## config.mk

```make
export PLATFORM = ihp-sg13g2
export DESIGN_NAME = mux_nx1_rr
export DESIGN_NICKNAME = d
export VERILOG_FILES = /design/src/rtl/mux_nx1_rr_pkg.sv /design/src/rtl/mux_nx1_rr_rr_pick.sv /design/src/rtl/mux_nx1_rr.sv
export SDC_FILE = /design/constraint.sdc
export NUM_CORES = 1
export LEC_CHECK = 0
export ABC_AREA = 1
export BUFFER_PORTS_ARGS = -buffer_cell sg13g2_buf_2
export CAP_MARGIN = 10
export CORE_UTILIZATION = 30
export DETAILED_ROUTE_END_ITERATION = 10
export GPL_TIMING_DRIVEN = 0
export PLACE_DENSITY_LB_ADDON = 0.05
export SLEW_MARGIN = 25
export SYNTH_ARGS = -nofsm -noshare
export SYNTH_HDL_FRONTEND = slang
export SYNTH_HIERARCHICAL = 1
export SYNTH_SLANG_ARGS = --single-unit
```

## constraint.sdc

```tcl
create_clock -name clk -period 1.7 [get_ports clk]
set_input_delay 0.425 -clock clk [delete_from_list [all_inputs] [get_ports clk]]
set_output_delay 0.425 -clock clk [all_outputs]
set_load 0.005 [all_outputs]
```

## src/rtl/mux_nx1_rr_pkg.sv

```systemverilog
// ---------------------------------------------------------------------------
// mux_pkg
//   Shared definitions for the registered N:1 streaming multiplexer.
//   - mode_e    : selection mode carried on the 1-bit 'mode' port
//   - wrap_inc  : channel-index increment modulo n (valid for any n >= 1,
//                 including non-power-of-2 channel counts)
// ---------------------------------------------------------------------------
package mux_pkg;

    typedef enum logic {
        MODE_FIXED = 1'b0,
        MODE_RR    = 1'b1
    } mode_e;

    // Next channel index after idx, wrapping n-1 back to 0.
    function automatic int unsigned wrap_inc(input int unsigned idx,
                                             input int unsigned n);
        return (idx + 1 >= n) ? 0 : idx + 1;
    endfunction

endpackage

```

## src/rtl/mux_nx1_rr_rr_pick.sv

```systemverilog
// ---------------------------------------------------------------------------
// rr_pick
//   Combinational round-robin search. Starting at ptr_i and wrapping modulo
//   N, finds the first channel whose valid bit is set.
//
//   Ports
//     valid_i  in   N     per-channel valid vector
//     ptr_i    in   SELW  search start index (expected < N)
//     found_o  out  1     at least one valid bit set
//     idx_o    out  SELW  index of first set bit at/after ptr_i (0 if none)
// ---------------------------------------------------------------------------
module rr_pick #(
    parameter  int unsigned N    = 4,
    localparam int unsigned SELW = $clog2(N)
) (
    input  logic [N-1:0]    valid_i,
    input  logic [SELW-1:0] ptr_i,
    output logic            found_o,
    output logic [SELW-1:0] idx_o
);

    int unsigned     cand;
    logic [SELW-1:0] cand_idx;

    always_comb begin
        found_o  = 1'b0;
        idx_o    = '0;
        cand     = 0;
        cand_idx = '0;
        for (int unsigned k = 0; k < N; k++) begin
            // Explicit subtract instead of '%' keeps the wrap cheap and
            // correct when N is not a power of two.
            cand = int'(ptr_i) + k;
            if (cand >= N) begin
                cand = cand - N;
            end
            cand_idx = SELW'(cand);
            if (!found_o && valid_i[cand_idx]) begin
                found_o = 1'b1;
                idx_o   = cand_idx;
            end
        end
    end

endmodule

```

## src/rtl/mux_nx1_rr.sv

```systemverilog
// ---------------------------------------------------------------------------
// mux_nx1_rr
//   Registered N-channel, W-bit multiplexer with valid/ready handshakes on
//   every input channel and on the output. Selection is either a fixed
//   channel index (mode 0) or round-robin arbitration (mode 1). The output
//   is a single pipeline register that loads whenever it is empty or being
//   drained in the same cycle, giving one beat per cycle without bubbles.
//
//   Ports
//     clk        in   1     rising-edge clock
//     rst_n      in   1     asynchronous active-low reset
//     mode       in   1     0 = fixed select, 1 = round-robin
//     sel        in   SELW  channel index used in fixed mode
//     in_data    in   N*W   channel k at bits [k*W +: W]
//     in_valid   in   N     per-channel valid
//     in_ready   out  N     per-channel ready (combinational, one-hot or 0)
//     out_data   out  W     registered data
//     out_chan   out  SELW  channel that supplied out_data
//     out_valid  out  1     registered valid
//     out_ready  in   1     consumer ready
// ---------------------------------------------------------------------------
module mux_nx1_rr
    import mux_pkg::*;
#(
    parameter  int unsigned N    = 4,
    parameter  int unsigned W    = 8,
    localparam int unsigned SELW = $clog2(N)
) (
    input  logic              clk,
    input  logic              rst_n,
    input  logic              mode,
    input  logic [SELW-1:0]   sel,
    input  logic [N*W-1:0]    in_data,
    input  logic [N-1:0]      in_valid,
    output logic [N-1:0]      in_ready,
    output logic [W-1:0]      out_data,
    output logic [SELW-1:0]   out_chan,
    output logic              out_valid,
    input  logic              out_ready
);

    // Output register and round-robin pointer
    logic [W-1:0]    out_data_q,  out_data_d;
    logic [SELW-1:0] out_chan_q,  out_chan_d;
    logic            out_valid_q, out_valid_d;
    logic [SELW-1:0] ptr_q,       ptr_d;

    logic            load_en;
    logic            rr_found;
    logic [SELW-1:0] rr_idx;
    logic            grant_vld;
    logic [SELW-1:0] grant_idx;

    rr_pick #(
        .N (N)
    ) u_rr_pick (
        .valid_i (in_valid),
        .ptr_i   (ptr_q),
        .found_o (rr_found),
        .idx_o   (rr_idx)
    );

    // rst_n gates load_en so no producer sees in_ready while the block is
    // held in reset (the empty register would otherwise advertise space).
    always_comb begin
        load_en = rst_n && (!out_valid_q || out_ready);
    end

    // Candidate selection for the current mode
    always_comb begin
        grant_vld = 1'b0;
        grant_idx = '0;
        if (mode_e'(mode) == MODE_RR) begin
            grant_vld = rr_found;
            grant_idx = rr_idx;
        end else begin
            // Out-of-range sel never grants; the range test short-circuits
            // the valid lookup.
            if (int'(sel) < N && in_valid[sel]) begin
                grant_vld = 1'b1;
                grant_idx = sel;
            end
        end
    end

    // Ready is one-hot on the granted channel, only when the register can load
    always_comb begin
        in_ready = '0;
        if (load_en && grant_vld) begin
            in_ready[grant_idx] = 1'b1;
        end
    end

    // Next-state for the output register and pointer
    always_comb begin
        out_data_d  = out_data_q;
        out_chan_d  = out_chan_q;
        out_valid_d = out_valid_q;
        ptr_d       = ptr_q;
        if (load_en) begin
            if (grant_vld) begin
                out_data_d  = in_data[int'(grant_idx)*W +: W];
                out_chan_d  = grant_idx;
                out_valid_d = 1'b1;
                if (mode_e'(mode) == MODE_RR) begin
                    ptr_d = SELW'(wrap_inc(int'(grant_idx), N));
                end
            end else begin
                // Drained with nothing to replace it: data/chan hold
                out_valid_d = 1'b0;
            end
        end
    end

    always_ff @(posedge clk or negedge rst_n) begin
        if (!rst_n) begin
            out_data_q  <= '0;
            out_chan_q  <= '0;
            out_valid_q <= 1'b0;
            ptr_q       <= '0;
        end else begin
            out_data_q  <= out_data_d;
            out_chan_q  <= out_chan_d;
            out_valid_q <= out_valid_d;
            ptr_q       <= ptr_d;
        end
    end

    assign out_data  = out_data_q;
    assign out_chan  = out_chan_q;
    assign out_valid = out_valid_q;

endmodule

```

# [After elaboration in Yosys (flattened, before gate mapping)]
# Cells that the tools add are included.
# W data, S select, Z words.
[classes] muxes=31 n_reduce_logical=13 shift=1 addsub=8 n_lt_le_gt_ge=12
[ops] cell="$shiftx A32 B6 Y8" n=1
[ops] cell="$mux W2" n=11
[ops] cell="$lt A2 B3 Y1 const B" n=6
[ops] cell="$mux W1" n=13
[ops] cell="$ge A3 B3 Y1 const B" n=4
[ops] cell="$bmux W1 S2" n=5
[ops] cell="$sub A2 B1 Y2 const B" n=4
[ops] cell="$add A2 B1 Y3 const B" n=2
[ops] cell="$add A2 B2 Y3 const B" n=2
[ops] cell="$logic_and A1 B1 Y1" n=6
[ops] cell="$logic_not A1 Y1" n=4
[ops] cell="$mux W4" n=1
[ops] cell="$ge A2 B3 Y1 const B" n=1
[ops] cell="$reduce_and A3 Y1" n=1
[ops] cell="$demux W1 S2" n=1
[ops] cell="$ge A2 B1 Y1 const B" n=1
[ops] cell="$reduce_and A2 Y1" n=1
[ops] cell="$logic_or A1 B1 Y1" n=1
[word_totals] register_bits=13 wordCells=69 inputBits=42 output_inout_bits=15

# [Longest topological paths before layout]
# Gate-level depths: netlist of run 1.
[depth] ltp_word=20 depth_mapped=17

# [Modules after synthesis]
# Netlist of run 1, hierarchy kept.
[by_module_without_submodules] mod="mux_nx1_rr" cells_each=134 area_per_inst_um2=1789.0 instances=1 seq_area_each_um2=636.9
[by_module_without_submodules] mod="rr_pick" cells_each=51 area_per_inst_um2=495.3 instances=1 seq_area_each_um2=0.0

# [Worst setup path after synthesis of run 1]
# No wires, ideal clock.
[synth_path] path_kind="input port to output port" startpoint="in in_valid[1]" endpoint="out in_ready[1]" required_ns=1.275 path_stages=11 path_buffers=0 t_arrival_ns=1.185 setup_slack_ns=0.090 cell_sequence="nand2_1 nand2_2 nor2_2 nand2_2 nand2_2 nand2_2 a21oi_2 nand2_1 nand2_2 nand2_1 nor2_1"
[synth_between] elab_chain_len=18 word_cells_on_any_way=35 cone_classes="2 x order compare; 25 x mux; 8 x reduce/logical"
[synth_rtl] item="start, declared" line="mux_nx1_rr.sv:34" text="input logic [N-1:0] in_valid,"
[synth_rtl] item="$bmux W1 S2" line="mux_nx1_rr_rr_pick.sv:38" text="if (!found_o && valid_i[cand_idx]) begin"
[synth_rtl] item="$mux W1 (implied by the code)" line="mux_nx1_rr_rr_pick.sv:38"
[synth_rtl] item="$mux W1" line="mux_nx1_rr_rr_pick.sv:38"
[synth_rtl] item="$logic_not A1 Y1" line="mux_nx1_rr_rr_pick.sv:38"
[synth_rtl] item="$logic_and A1 B1 Y1" line="mux_nx1_rr_rr_pick.sv:38"
[synth_rtl] item="$mux W1" line="mux_nx1_rr_rr_pick.sv:38"
[synth_rtl] item="$logic_not A1 Y1" line="mux_nx1_rr_rr_pick.sv:38"
[synth_rtl] item="$logic_and A1 B1 Y1" line="mux_nx1_rr_rr_pick.sv:38"
[synth_rtl] item="[3 not listed]"
[synth_rtl] item="$mux W2 (*)" line="mux_nx1_rr_rr_pick.sv:38"
[synth_rtl] item="net rr_idx[0]" line="mux_nx1_rr.sv:50" text="logic [SELW-1:0] rr_idx;"
[synth_rtl] item="$mux W2 (*)" line="mux_nx1_rr.sv:73" text="if (mode_e'(mode) == MODE_RR) begin"
[synth_rtl] item="$lt A2 B3 Y1 (implied by the code) / $ge A2 B1 Y1 (equally long branches)" line="mux_nx1_rr.sv:90" text="in_ready[grant_idx] = 1'b1;"
[synth_rtl] item="$logic_and A1 B1 Y1 (implied by the code)" line="mux_nx1_rr.sv:90"
[synth_rtl] item="$mux W1 (implied by the code)" line="mux_nx1_rr.sv:90"
[synth_rtl] item="$demux W1 S2 (*)" line="mux_nx1_rr.sv:90"
[synth_rtl] item="$mux W4 (*)" line="mux_nx1_rr.sv:89" text="if (load_en && grant_vld) begin"
[synth_rtl] item="end, declared" line="mux_nx1_rr.sv:35" text="output logic [N-1:0] in_ready,"
# The timed path passes the listed nets; every way through them passes the cells marked *. The select of a mux whose other input is x is not followed.

# [Final worst setup path of run 1]
[layout_path] startpoint="in in_valid[1]" endpoint="out in_ready[0]"
# The elaborated chain is that of the path after synthesis.

==> reports/summary.txt, run 1 <==
Status = finished, violations left
Failing checks = negative setup slack
Fin. max-slew vios = 0
WP data arrival = 1460 ps
Ratio of cells with drive above 1 in the final layout = 0.439
Tap Cells = 0
Top-area cell type share of the netlist area = 0.279
Slew at the pin with the worst max-slew slack = 225 ps
Post-Route Setup TNS = -670 ps
Die height = 122 um
Max-cap viol count = 0
CTS HTree Levels = 1
Top_reg_cell synth = dfrbpq_1
Worst Setup EP = in_ready[0]
GR Overflow Total = 0
WHS = 310 ps
FF+latch count, synth = 13
CP startpoint kind = input port
Synth warn = 4
Slew headroom = 0.910
Syn Inst Count = 185
Top post-synthesis cells by area = dfrbpq_1 28%, nand3_1 11%, nand2_1 8.3%
Fillers = 475
Post-Syn Nets = 227
RSZ-0062 raised after global routing = true
Seq pwr share = 0.278
Via count = 1454
Setup WS post-layout = -183 ps
Area occupied by multi-input gates = 0.00142 mm^2
CP required = 1270 ps
Pre-antenna DRT Iters = 4
Fin Clk Skew = 0.739 ps
Dpl hpwl = 5030 um
Leak pwr = 0.257 uW
Port buffer count = 56
Global placement routability congestion = 0.451
Fin crit share = 1.11
Avg WL per Cell = 22.4 um
Critical path peak fanout = 4
FF-to-FF Start = ptr_q[0]
CP Class = input port to primary output
Clock power share = 0.055
Via density = 5.10
FF-to-FF setup slack = -20 ps
Synthesized area = 0.00228 mm^2
Comb power frac = 0.668
Clock Sinks = 13
Critical Path Start = in_valid[1]
Die area = 0.0149 mm^2
Final setup fails = 6
CTS root buf = buf_4
Max-fanout violation count = 0
Ant diodes = 0
TritonCTS Buffers = 3
Endpoint class of the critical path = primary output
Pin count of the biggest net entering global routing = 9
NetSw = 816 uW
Min Tclk post-route = 1880 ps
# rows = 22
Mapped Avg Cell Area = 12.3 um^2
Ports = 57
Fmax = 531 MHz
FF+latch area = 640 um^2
Total Power = 2380 uW
First-pass GRT wire length = 9600 um
Die width = 122 um
Yosys top cell by area = dfrbpq_1
Vias in the first global route = 1519
Internal power = 1560 uW
Clock tree buffer depth = 2
Syn-to-layout area delta = 50.7%
Final WL = 6370 um
Unique masters post-synth = 27
Clk pin slew, worst setup/hold paths = 50 ps
Starting density of the core = 0.316
Initial antenna violation count = 0
VDD IR max = 4.60 mV
Hold Vio Cnt, Final = 0
# hold bufs at CTS = 0
Critical R2R Capture = out_data[7]
Post-route DRC violation count = 0
R2R depth = 19
Global Route Usage Sum = 0.0578
Clock latency on the worst-skew pair = 170 ps
Pwr/cell area = 691 mW/mm^2
Hold crit path type = flip-flop to flip-flop
DR iter-0 viols = 73
Post-synthesis sequential area ratio = 0.279
Sw frac = 0.343
TritonCTS clock tree = done
Pre-CTS setup slack = -472 ps
CORE AREA = 0.00722 mm^2
Nets = 328
Post-route ant nets = 0
## registers in the layout, indices dropped and copies added (netlist names)
name / count
out_chan: 2
out_valid: 1
out_data: 8
ptr_q: 2
## critical path, stage by stage
cell and delay, ps:
buf_2 70, nand2_1 70, nand2_2 50, nand2b_1 100, a22oi_1 110, nand3_1 100, nand2_1 60, nand2_2 110
inv_4 50, nand3_1 140, nor2_1 90, buf_2 90
## worst min-delay path by stage
stage | start | end | cells past startpoint
5_1_grt | out_chan[1] | out_chan[1] | 2
3_3_place_gp | out_chan[1] | out_chan[1] | 2
4_1_cts | out_chan[1] | out_chan[1] | 2
2_1_floorplan | out_chan[1] | out_chan[1] | 2
3_5_place_dp | out_chan[1] | out_chan[1] | 2
6_report | out_chan[1] | out_chan[1] | 2
## cells in the final DEF (no fill, tap or decap), types with 2 or more instances in the layout
cell type  synthesis  layout
buf_2              2      61
nand3_1           28      28
buf_1              2      27
nand2_2           17      23
nand2_1           26      20
nor2b_1           18      17
nor2_1            17      14
nand2b_1          11      11
nand4_1           11      11
dfrbpq_1          13      11
inv_1              8       9
buf_8              3       9
nor2_2             4       7
buf_4              1       6
o21ai_1            5       5
buf_16             1       5
nor2b_2            3       4
inv_2              3       3
inv_4              2       2
a21oi_2            2       2
a21oi_1            2       2
dfrbpq_2           0       2
## through the flow
stage | instances | util | area (um^2)
floorplan | 185 | - | 2280
global placement | 241 | 0.386 | 2790
detailed placement | 252 | 0.398 | 2870
CTS | 270 | 0.431 | 3120
global route | 285 | 0.476 | 3440
finish | 285 | 0.476 | 3440
## synthesized netlist by cell type (2+ instances only)
cell	number
a21oi_2	2
nor2_1	17
a21oi_1	2
nand3_1	28
inv_1	8
nor2b_2	3
inv_2	3
buf_2	2
dfrbpq_1	13
buf_8	3
nand2_2	17
nor2b_1	18
nand4_1	11
nor2_2	4
nand2b_1	11
inv_4	2
o21ai_1	5
nand2_1	26
buf_1	2
## power groups by stage
| stage | Clock, uW | Sequential [uW] | Combinational, uW |
|---|---|---|---|
| global route | 147 | 676 | 1740 |
| floorplan | 0 | 657 | 754 |
| CTS | 134 | 663 | 1270 |
| global placement | 0 | 665 | 1080 |
| detailed placement | 0 | 664 | 1110 |
| finish | 130 | 661 | 1590 |
## cell type report
class	instances	share of cell area
sequential	13	0.186
multi-input combinational	149	0.411
inverter	14	0.0306
clock inverter	1	0.00158
clock buffer	3	0.0127
timing repair buffer	97	0.309
buffer	8	0.0490
## repair_timing
item / in CTS / in global routing
resized for setup: 24 / 29
endpoints found under the hold margin: 0 / 0
pin swaps: 13 / 12
setup buffers: 15 / 16
endpoints found under the setup margin: 16 / 15
## kinds of logic after synthesis
family,Yosys count,share of synthesized area
AO/OA/AOI/OAI,11,0.0508
XOR/XNOR,2,0.0127
buffers and inverters,23,0.118
flip-flops,13,0.279
multiplexers,1,0.00794
AND/OR/NAND/NOR,135,0.532
## metal layers
| layer | track usage | wire length (um) |
|---|---|---|
| Metal5 | 0 | 0 |
| Metal4 | 0 | 179 |
| Metal3 | 0.0872 | 2610 |
| Metal2 | 0.151 | 3580 |
Note: power is estimated with default switching activity, not from simulation.
==> run 2, diff against run 1 <==
--- a/config.mk
+++ b/config.mk
@@ -5,7 +5,7 @@
 export SDC_FILE = /design/constraint.sdc
 export NUM_CORES = 1
 export LEC_CHECK = 0
-export ABC_AREA = 1
+export ABC_AREA = 0
 export BUFFER_PORTS_ARGS = -buffer_cell sg13g2_buf_2
 export CAP_MARGIN = 10
 export CORE_UTILIZATION = 30
==> run 2 against run 1 <==
The run now ends clean. Clock skew shrank 0.53 ps. Cell area shrank 33%. Total power shrank 51%. Routed wire length shrank 34%. Non-clock buffer count shrank 34. Area after synthesis shrank 26%. Largest power group is now registers. Hold slack gained 9.1 ps. Global-route usage shrank 0.84 points. Highest routed layer unchanged. Worst setup slack gained 240 ps. Critical path type unchanged. Combinational power shrank 74%. Sequential cell count is the same.
==> reports/summary.txt, run 2 <==
Post-synthesis sequential area ratio = 0.379 (+0.100)
Ant diodes = 0 (unchanged)
Placed Cells = 135 (-46%)
Global placement routability congestion = 0.558 (+24%)
Fin Clk Skew = 0.213 ps (-0.526 ps)
Slew at the pin with the worst max-slew slack = 199 ps (-25.4 ps)
Initial antenna violation count = 0 (unchanged)
Worst hold start = out_data[1]
Synth warn = 4 (unchanged)
DR iter-0 viols = 41 (-44%)
Highest-count cells in the layout ignoring fill and taps = 53 x buf_2, 15 x mux2_1, 12 x dfrbpq_1, 11 x buf_1, 9 x mux4_1
# hold bufs at CTS = 0 (unchanged)
Clock latency on the worst-skew pair = 170 ps (about the same)
RSZ-0062 raised after global routing = false
Global Route Usage Sum = 0.0494 (-0.00841)
Endpoint class of the critical path = primary output
Status = completed
FF+latch count, synth = 13 (unchanged)
Crit-path max cell delay = 200 ps (+60 ps)
Slew headroom = 0.921 (+0.0101)
Total Power = 1170 uW (-51%)
TritonCTS clock tree = done
CP startpoint kind = input port
Critical R2R Capture = out_data[0]
Fin crit share = 0.966 (-0.141)
Finished Layout Cells = 144 (-49%)
Via count = 801 (-45%)
Pwr/cell area = 508 mW/mm^2 (-27%)
GR Overflow Total = 0 (unchanged)
Family with the most delay on the worst path = buffers and inverters
Die height = 110 um (-10%)
Post-DP Area = 0.00222 mm^2 (-23%)
Final setup fails = 0 (-6)
CTS root buf = buf_4
Unique masters post-synth = 20 (-26%)
TritonCTS Buffers = 3 (unchanged)
Top-area cell type share of the netlist area = 0.379 (+0.100)
Setup WS post-layout = 57.5 ps (+240 ps)
Hold crit path type = flip-flop to flip-flop
WHS = 319 ps (+9.10 ps)
Max-fanout violation count = 0 (unchanged)
Crit-path slowest cell = mux4_1
Pre-CTS setup slack = -404 ps (+67.8 ps)
FF-to-FF setup slack = 190 ps (+210 ps)
CP Class = input port to primary output
VDD IR max = 2.73 mV (-41%)
Syn-to-layout area delta = 37.6%
Min Tclk post-route = 1640 ps (-240 ps)
Clock tree buffer depth = 2 (unchanged)
Nets = 187 (-43%)
Via density = 5.56 (+9.0%)
Ratio of cells with drive above 1 in the final layout = 0.472 (+0.0336)
Post-Syn Nets = 116 (-49%)
Max-cap viol count = 0 (unchanged)
R2R depth = 9 (-10)
Ports = 57 (unchanged)
Fin. max-slew vios = 0 (unchanged)
Top cells by count, synth = 15 x mux2_1, 13 x dfrbpq_1, 9 x mux4_1
Largest register FFs = 8 (unchanged)
Final WL = 4220 um (-34%)
Tap Cells = 0 (unchanged)
Die area = 0.0121 mm^2 (-19%)
Fmax = 609 MHz (+15%)
Critical path cell sequence = buf_2 > mux4_1 > nand2b_1 > a21oi_2 > buf_8 > and3_1 > buf_2
Pre-antenna DRT Iters = 3 (-1)
Leak pwr = 0.205 uW (-20%)
Clk pin slew, worst setup/hold paths = 50 ps (about the same)
Critical path peak fanout = 8 (+4)
Top post-synthesis cells by area = dfrbpq_1 38%, mux4_1 20%, mux2_1 16%
Die width = 110 um (-10%)
Top-count cell post-synth = mux2_1
Yosys top cell by area = dfrbpq_1
Hold path cells = 1 (-1)
Starting density of the core = 0.314 (-0.00174)
First-pass GRT wire length = 6450 um (-33%)
Dpl hpwl = 3400 um (-32%)
Clock Sinks = 13 (unchanged)
Port buffer count = 56 (unchanged)
Commonest non-fill, non-tap cell in the layout = buf_2
Design area = 0.00231 mm^2 (-33%)
Post-route DRC violation count = 0 (unchanged)
Buffers & Inverters on Critical Path = 3 (unchanged)
Synthesized area = 0.00168 mm^2 (-26%)
Post-route ant nets = 0 (unchanged)
WP data arrival = 1220 ps (-240 ps)
CTS HTree Levels = 1 (unchanged)
Endpoint, Worst Hold = out_data[1]
CORE AREA = 0.00534 mm^2 (-26%)
Mapped Avg Cell Area = 22.7 um^2 (+84%)
Hold Vio Cnt, Final = 0 (unchanged)
FF-to-FF Start = ptr_q[1]
Syn Inst Count = 74 (-60%)
Vias in the first global route = 923 (-39%)
# rows = 19 (-14%)
Top_reg_cell synth = dfrbpq_1
Avg WL per Cell = 29.3 um (+31%)
Cell mode on critical path = buf_2
CP required = 1270 ps (about the same)
Pin count of the biggest net entering global routing = 9 (unchanged)
[run 2: changes by cell type in the layout (fill, tap and decap cells not counted), moves of 11 or more]
cell	delta
nand2_1	-19
nand3_1	-28
nor2b_1	-15
nand2_2	-23
nand4_1	-11
buf_1	-16
nor2_1	-14
mux2_1	+14
[run 2: kinds of logic after synthesis]
logic type / after synthesis / synth area share
AOI/OAI and AO/OA: 11 / 0.0680
DFF: 13 / 0.379
xor gates and xnor gates: 1 / 0.00864
and+or+nand+nor: 14 / 0.0864
muxes: 24 / 0.366
buffers and inverters: 11 / 0.0918
[run 2: layout make-up]
cell class | instances | area, um^2
Fill cell | 330 | 3030
Multi-Input combinational cell | 50 | 894
Timing Repair Buffer | 69 | 660
Sequential cell | 13 | 639
Clock buffer | 3 | 43.5
Inverter | 6 | 39.9
Buffer | 2 | 29.0
Clock inverter | 1 | 5.44
[run 2: power by group]
part	switching [uW]	total, uW	internal, uW
Combinational	147	421	274
Sequential	46.2	621	575
Clock	64.5	131	66.9
[run 2: through the flow]
step	utilization	setup TNS [ps]
after floorplan	-	0
after global placement	0.410	-298
after detailed placement	0.416	-2540
after CTS	0.443	0
after global routing	0.433	0
final	0.433	0
[run 2: worst reg2reg max path, delay by kind of cell, from the launching register on]
| kind | cells | stage delay (ps) |
|---|---|---|
| compound gates | 4 | 390 |
| buf+inv | 3 | 430 |
| flops | 1 | 220 |
| mux | 2 | 360 |
[run 2: what timing repair did]
item                                    4_1_cts  5_1_grt
setup buffers                                 9        1
endpoints found under the setup margin        7        5
endpoints found under the hold margin         0        0
pin swaps                                     9        7
gates cloned                                  0        0
resized for setup                            19        4
[run 2: layer usage]
layer	global-route usage	routed length, um	vias to the layer above
Metal5	0	0	-
Metal4	0.00320	52	0
Metal3	0.0885	2200	8
Metal2	0.108	1970	354
Metal1	-	-	439
[run 2: worst max-delay path by stage]
stage	from	to	slack (ps)	cells past startpoint
floorplan	in_valid[0]	in_ready[1]	170	7
global placement	in_valid[2]	in_ready[1]	-100	9
detailed placement	in_valid[0]	in_ready[2]	-400	11
CTS	in_valid[1]	in_ready[3]	0.5	10
global route	in_valid[0]	out_data[0]	5	10
finish	sel[0]	in_ready[1]	60	7
==> run 3, diff against run 2 <==
--- a/config.mk
+++ b/config.mk
@@ -15,5 +15,4 @@
 export SLEW_MARGIN = 25
 export SYNTH_ARGS = -nofsm -noshare
 export SYNTH_HDL_FRONTEND = slang
-export SYNTH_HIERARCHICAL = 1
 export SYNTH_SLANG_ARGS = --single-unit
==> run 3 against run 2 <==
Non-clock buffer count grew 1. Clock-buffer cell count stayed put. Via count up 6.4%. Total power is 9.3% higher. Worst setup slack got worse by 2.3 ps. Highest routed layer unchanged.
==> reports/summary.txt, run 3 <==
TritonCTS clock tree = done
WHS = 309 ps (-10.1 ps)
FF-to-FF Start = ptr_q[1]
Slew at the pin with the worst max-slew slack = 230 ps (+31.0 ps)
CORE AREA = 0.00531 mm^2 (-0.65%)
Pre-antenna DRT Iters = 4 (+1)
Max-cap viol count = 0 (unchanged)
Post-synthesis sequential area ratio = 0.382 (+0.00329)
CTS HTree Levels = 1 (unchanged)
Top-area cell type share of the netlist area = 0.382 (+0.00329)
Synthesized area = 0.00167 mm^2 (-0.86%)
Synth warn = 1 (-3)
# hold bufs at CTS = 0 (unchanged)
Clock Sinks = 13 (unchanged)
TritonCTS Buffers = 3 (unchanged)
Top-count cell post-synth = dfrbpq_1
Nets = 199 (+6.4%)
DR iter-0 viols = 72 (+76%)
Critical path peak fanout = 6 (-2)
Clock latency on the worst-skew pair = 170 ps (about the same)
Port buffer count = 56 (unchanged)
Status = completed
Clk pin slew, worst setup/hold paths = 50 ps (about the same)
Via count = 852 (+6.4%)
CP required = 1270 ps (about the same)
Hold path cells = 2 (+1)
CTS root buf = buf_4
Post-Syn Nets = 126 (+8.6%)
Worst hold start = out_chan[0]
Final setup fails = 0 (unchanged)
Min Tclk post-route = 1640 ps (+2.30 ps)
Global Route Usage Sum = 0.0503 (+0.000924)
Dpl hpwl = 3560 um (+4.6%)
Fin. max-slew vios = 0 (unchanged)
GR Overflow Total = 0 (unchanged)
Wl on Metal2 = 2600 um (+32%)
Syn Inst Count = 84 (+14%)
Post-route DRC violation count = 0 (unchanged)
CP Class = input port to primary output
Tap Cells = 0 (unchanged)
Die area = 0.0120 mm^2 (-0.59%)
Hold crit path type = flip-flop to flip-flop
Largest register FFs = 8 (unchanged)
Mapped Avg Cell Area = 19.8 um^2 (-13%)
NetSw = 302 uW (+17%)
First-pass GRT wire length = 6600 um (+2.2%)
Fin crit share = 0.968 (+0.00135)
Pwr/cell area = 529 mW/mm^2 (+4.2%)
Setup WS post-layout = 55.2 ps (-2.30 ps)
Final WL = 4350 um (+3.1%)
Seq pwr share = 0.507 (-0.022)
Slew headroom = 0.908 (-0.0124)
VDD IR max = 1.89 mV (-31%)
WP data arrival = 1220 ps (about the same)
Top post-synthesis cells by area = dfrbpq_1 38%, mux4_1 18%, mux2_1 11%
Clock tree buffer depth = 2 (unchanged)
Initial antenna violation count = 0 (unchanged)
Clock power share = 0.103 (-0.009)
Max-fanout violation count = 0 (unchanged)
Syn-to-layout area delta = 45.5%
Fmax = 608 MHz (-0.14%)
R2R depth = 7 (-2)
Fin Clk Skew = 2.94 ps (+2.73 ps)
Unique masters post-synth = 22 (+10%)
Uppermost layer routed = Metal4
Die height = 110 um (-0.30%)
Commonest non-fill, non-tap cell in the layout = buf_2
Sw frac = 0.235 (+0.0155)
DR WL Metal3 = 1690 um (-23%)
Comb power frac = 0.391 (+0.032)
Ant diodes = 0 (unchanged)
Starting density of the core = 0.314 (-0.000692)
Yosys top cell by area = dfrbpq_1
Internal power = 980 uW (+7.1%)
Die width = 110 um (-0.30%)
Ratio of cells with drive above 1 in the final layout = 0.487 (+0.0150)
Post-route ant nets = 0 (unchanged)
Pin count of the biggest net entering global routing = 9 (unchanged)
Endpoint class of the critical path = primary output
Total Power = 1280 uW (+9.3%)
Pre-CTS setup slack = -440 ps (-36.4 ps)
Avg WL per Cell = 27.9 um (-4.8%)
Ports = 57 (unchanged)
Top cells by count, synth = 13 x dfrbpq_1, 10 x mux2_1, 8 x mux4_1
Via density = 5.46 (-1.8%)
Vias in the first global route = 935 (+1.3%)
Critical R2R Capture = out_data[3]
Wire length on Metal4 = 56 um (+7.7%)
Global placement routability congestion = 0.513 (-8.0%)
Leak pwr = 0.193 uW (-5.9%)
FF-to-FF setup slack = 240 ps (+50 ps)
FF+latch count, synth = 13 (unchanged)
Highest-count cells in the layout ignoring fill and taps = 51 x buf_2, 13 x dfrbpq_1, 12 x buf_1, 10 x mux2_1, 8 x mux4_1
Endpoint, Worst Hold = out_chan[0]
Top_reg_cell synth = dfrbpq_1
CP startpoint kind = input port
# rows = 19 (unchanged)
Hold Vio Cnt, Final = 0 (unchanged)
run 3: cell count changes after synthesis, moves of 3 or more:
cell / change
nor2_1: +7
nand2b_1: +3
o21ai_1: +4
nand2_1: +5
and3_1: -3
mux2_1: -5
run 3: worst max-delay path, cell delays in order:
cell and delay (ps):
buf_16 60, or4_1 200, a221oi_1 180, nor2_2 90
buf_8 90, nand2b_1 60, nor2_1 40, buf_2 70
run 3: what timing repair did:
action                     4_1_cts  5_1_grt
resized for setup               18       14
pin swaps                        8        9
setup endpoints to repair        7        7
setup buffers                    6        5
run 3: layer usage:
metal,GRT usage,up-vias
Metal5,0,-
Metal4,0,0
Metal3,0.0663,3
Metal2,0.146,380
Metal1,-,469
run 3: logic make-up after synthesis:
family,count (synthesis),share of synthesized area
AOI/OAI and AO/OA,16,0.105
and+or+nand+nor,27,0.144
xor gates and xnor gates,1,0.00871
buffers and inverters,9,0.0686
muxes,18,0.292
DFF,13,0.382
run 3: stage by stage:
step | setup TNS [ps] | cells | util | cell area [um^2]
after floorplan | 0 | 84 | - | 1670
after global placement | -694 | 140 | 0.409 | 2170
after detailed placement | -2580 | 145 | 0.416 | 2210
after CTS | 0 | 152 | 0.442 | 2350
after global routing | -25.4 | 156 | 0.457 | 2420
final | 0 | 156 | 0.457 | 2420
run 3: power groups by stage:
stage / sequential (uW) / clock, uW / combinational, uW
floorplan: 642 / 0 / 307
global placement: 649 / 0 / 480
detailed placement: 653 / 0 / 491
CTS: 650 / 135 / 518
global route: 665 / 148 / 546
finish: 649 / 132 / 501
run 3: layout make-up:
class,count,area (um^2)
buffer,1,23.6
clock buffer,3,43.5
clock inverter,1,5.44
fill,345,2880
inverter,5,39.9
multi-input combinational,62,942
sequential,13,637
timing repair buffer,71,733
run 3: worst max path at each step:
stage / endpoint / from / slack, ps / cells after the start
global placement: in_ready[3] / in_valid[0] / -180 / 9
CTS: in_ready[3] / in_valid[3] / 30 / 10
finish: in_ready[2] / in_valid[3] / 60 / 8
floorplan: in_ready[2] / in_valid[0] / 140 / 7
detailed placement: in_ready[1] / in_valid[1] / -440 / 11
global route: in_ready[2] / sel[0] / -30 / 9
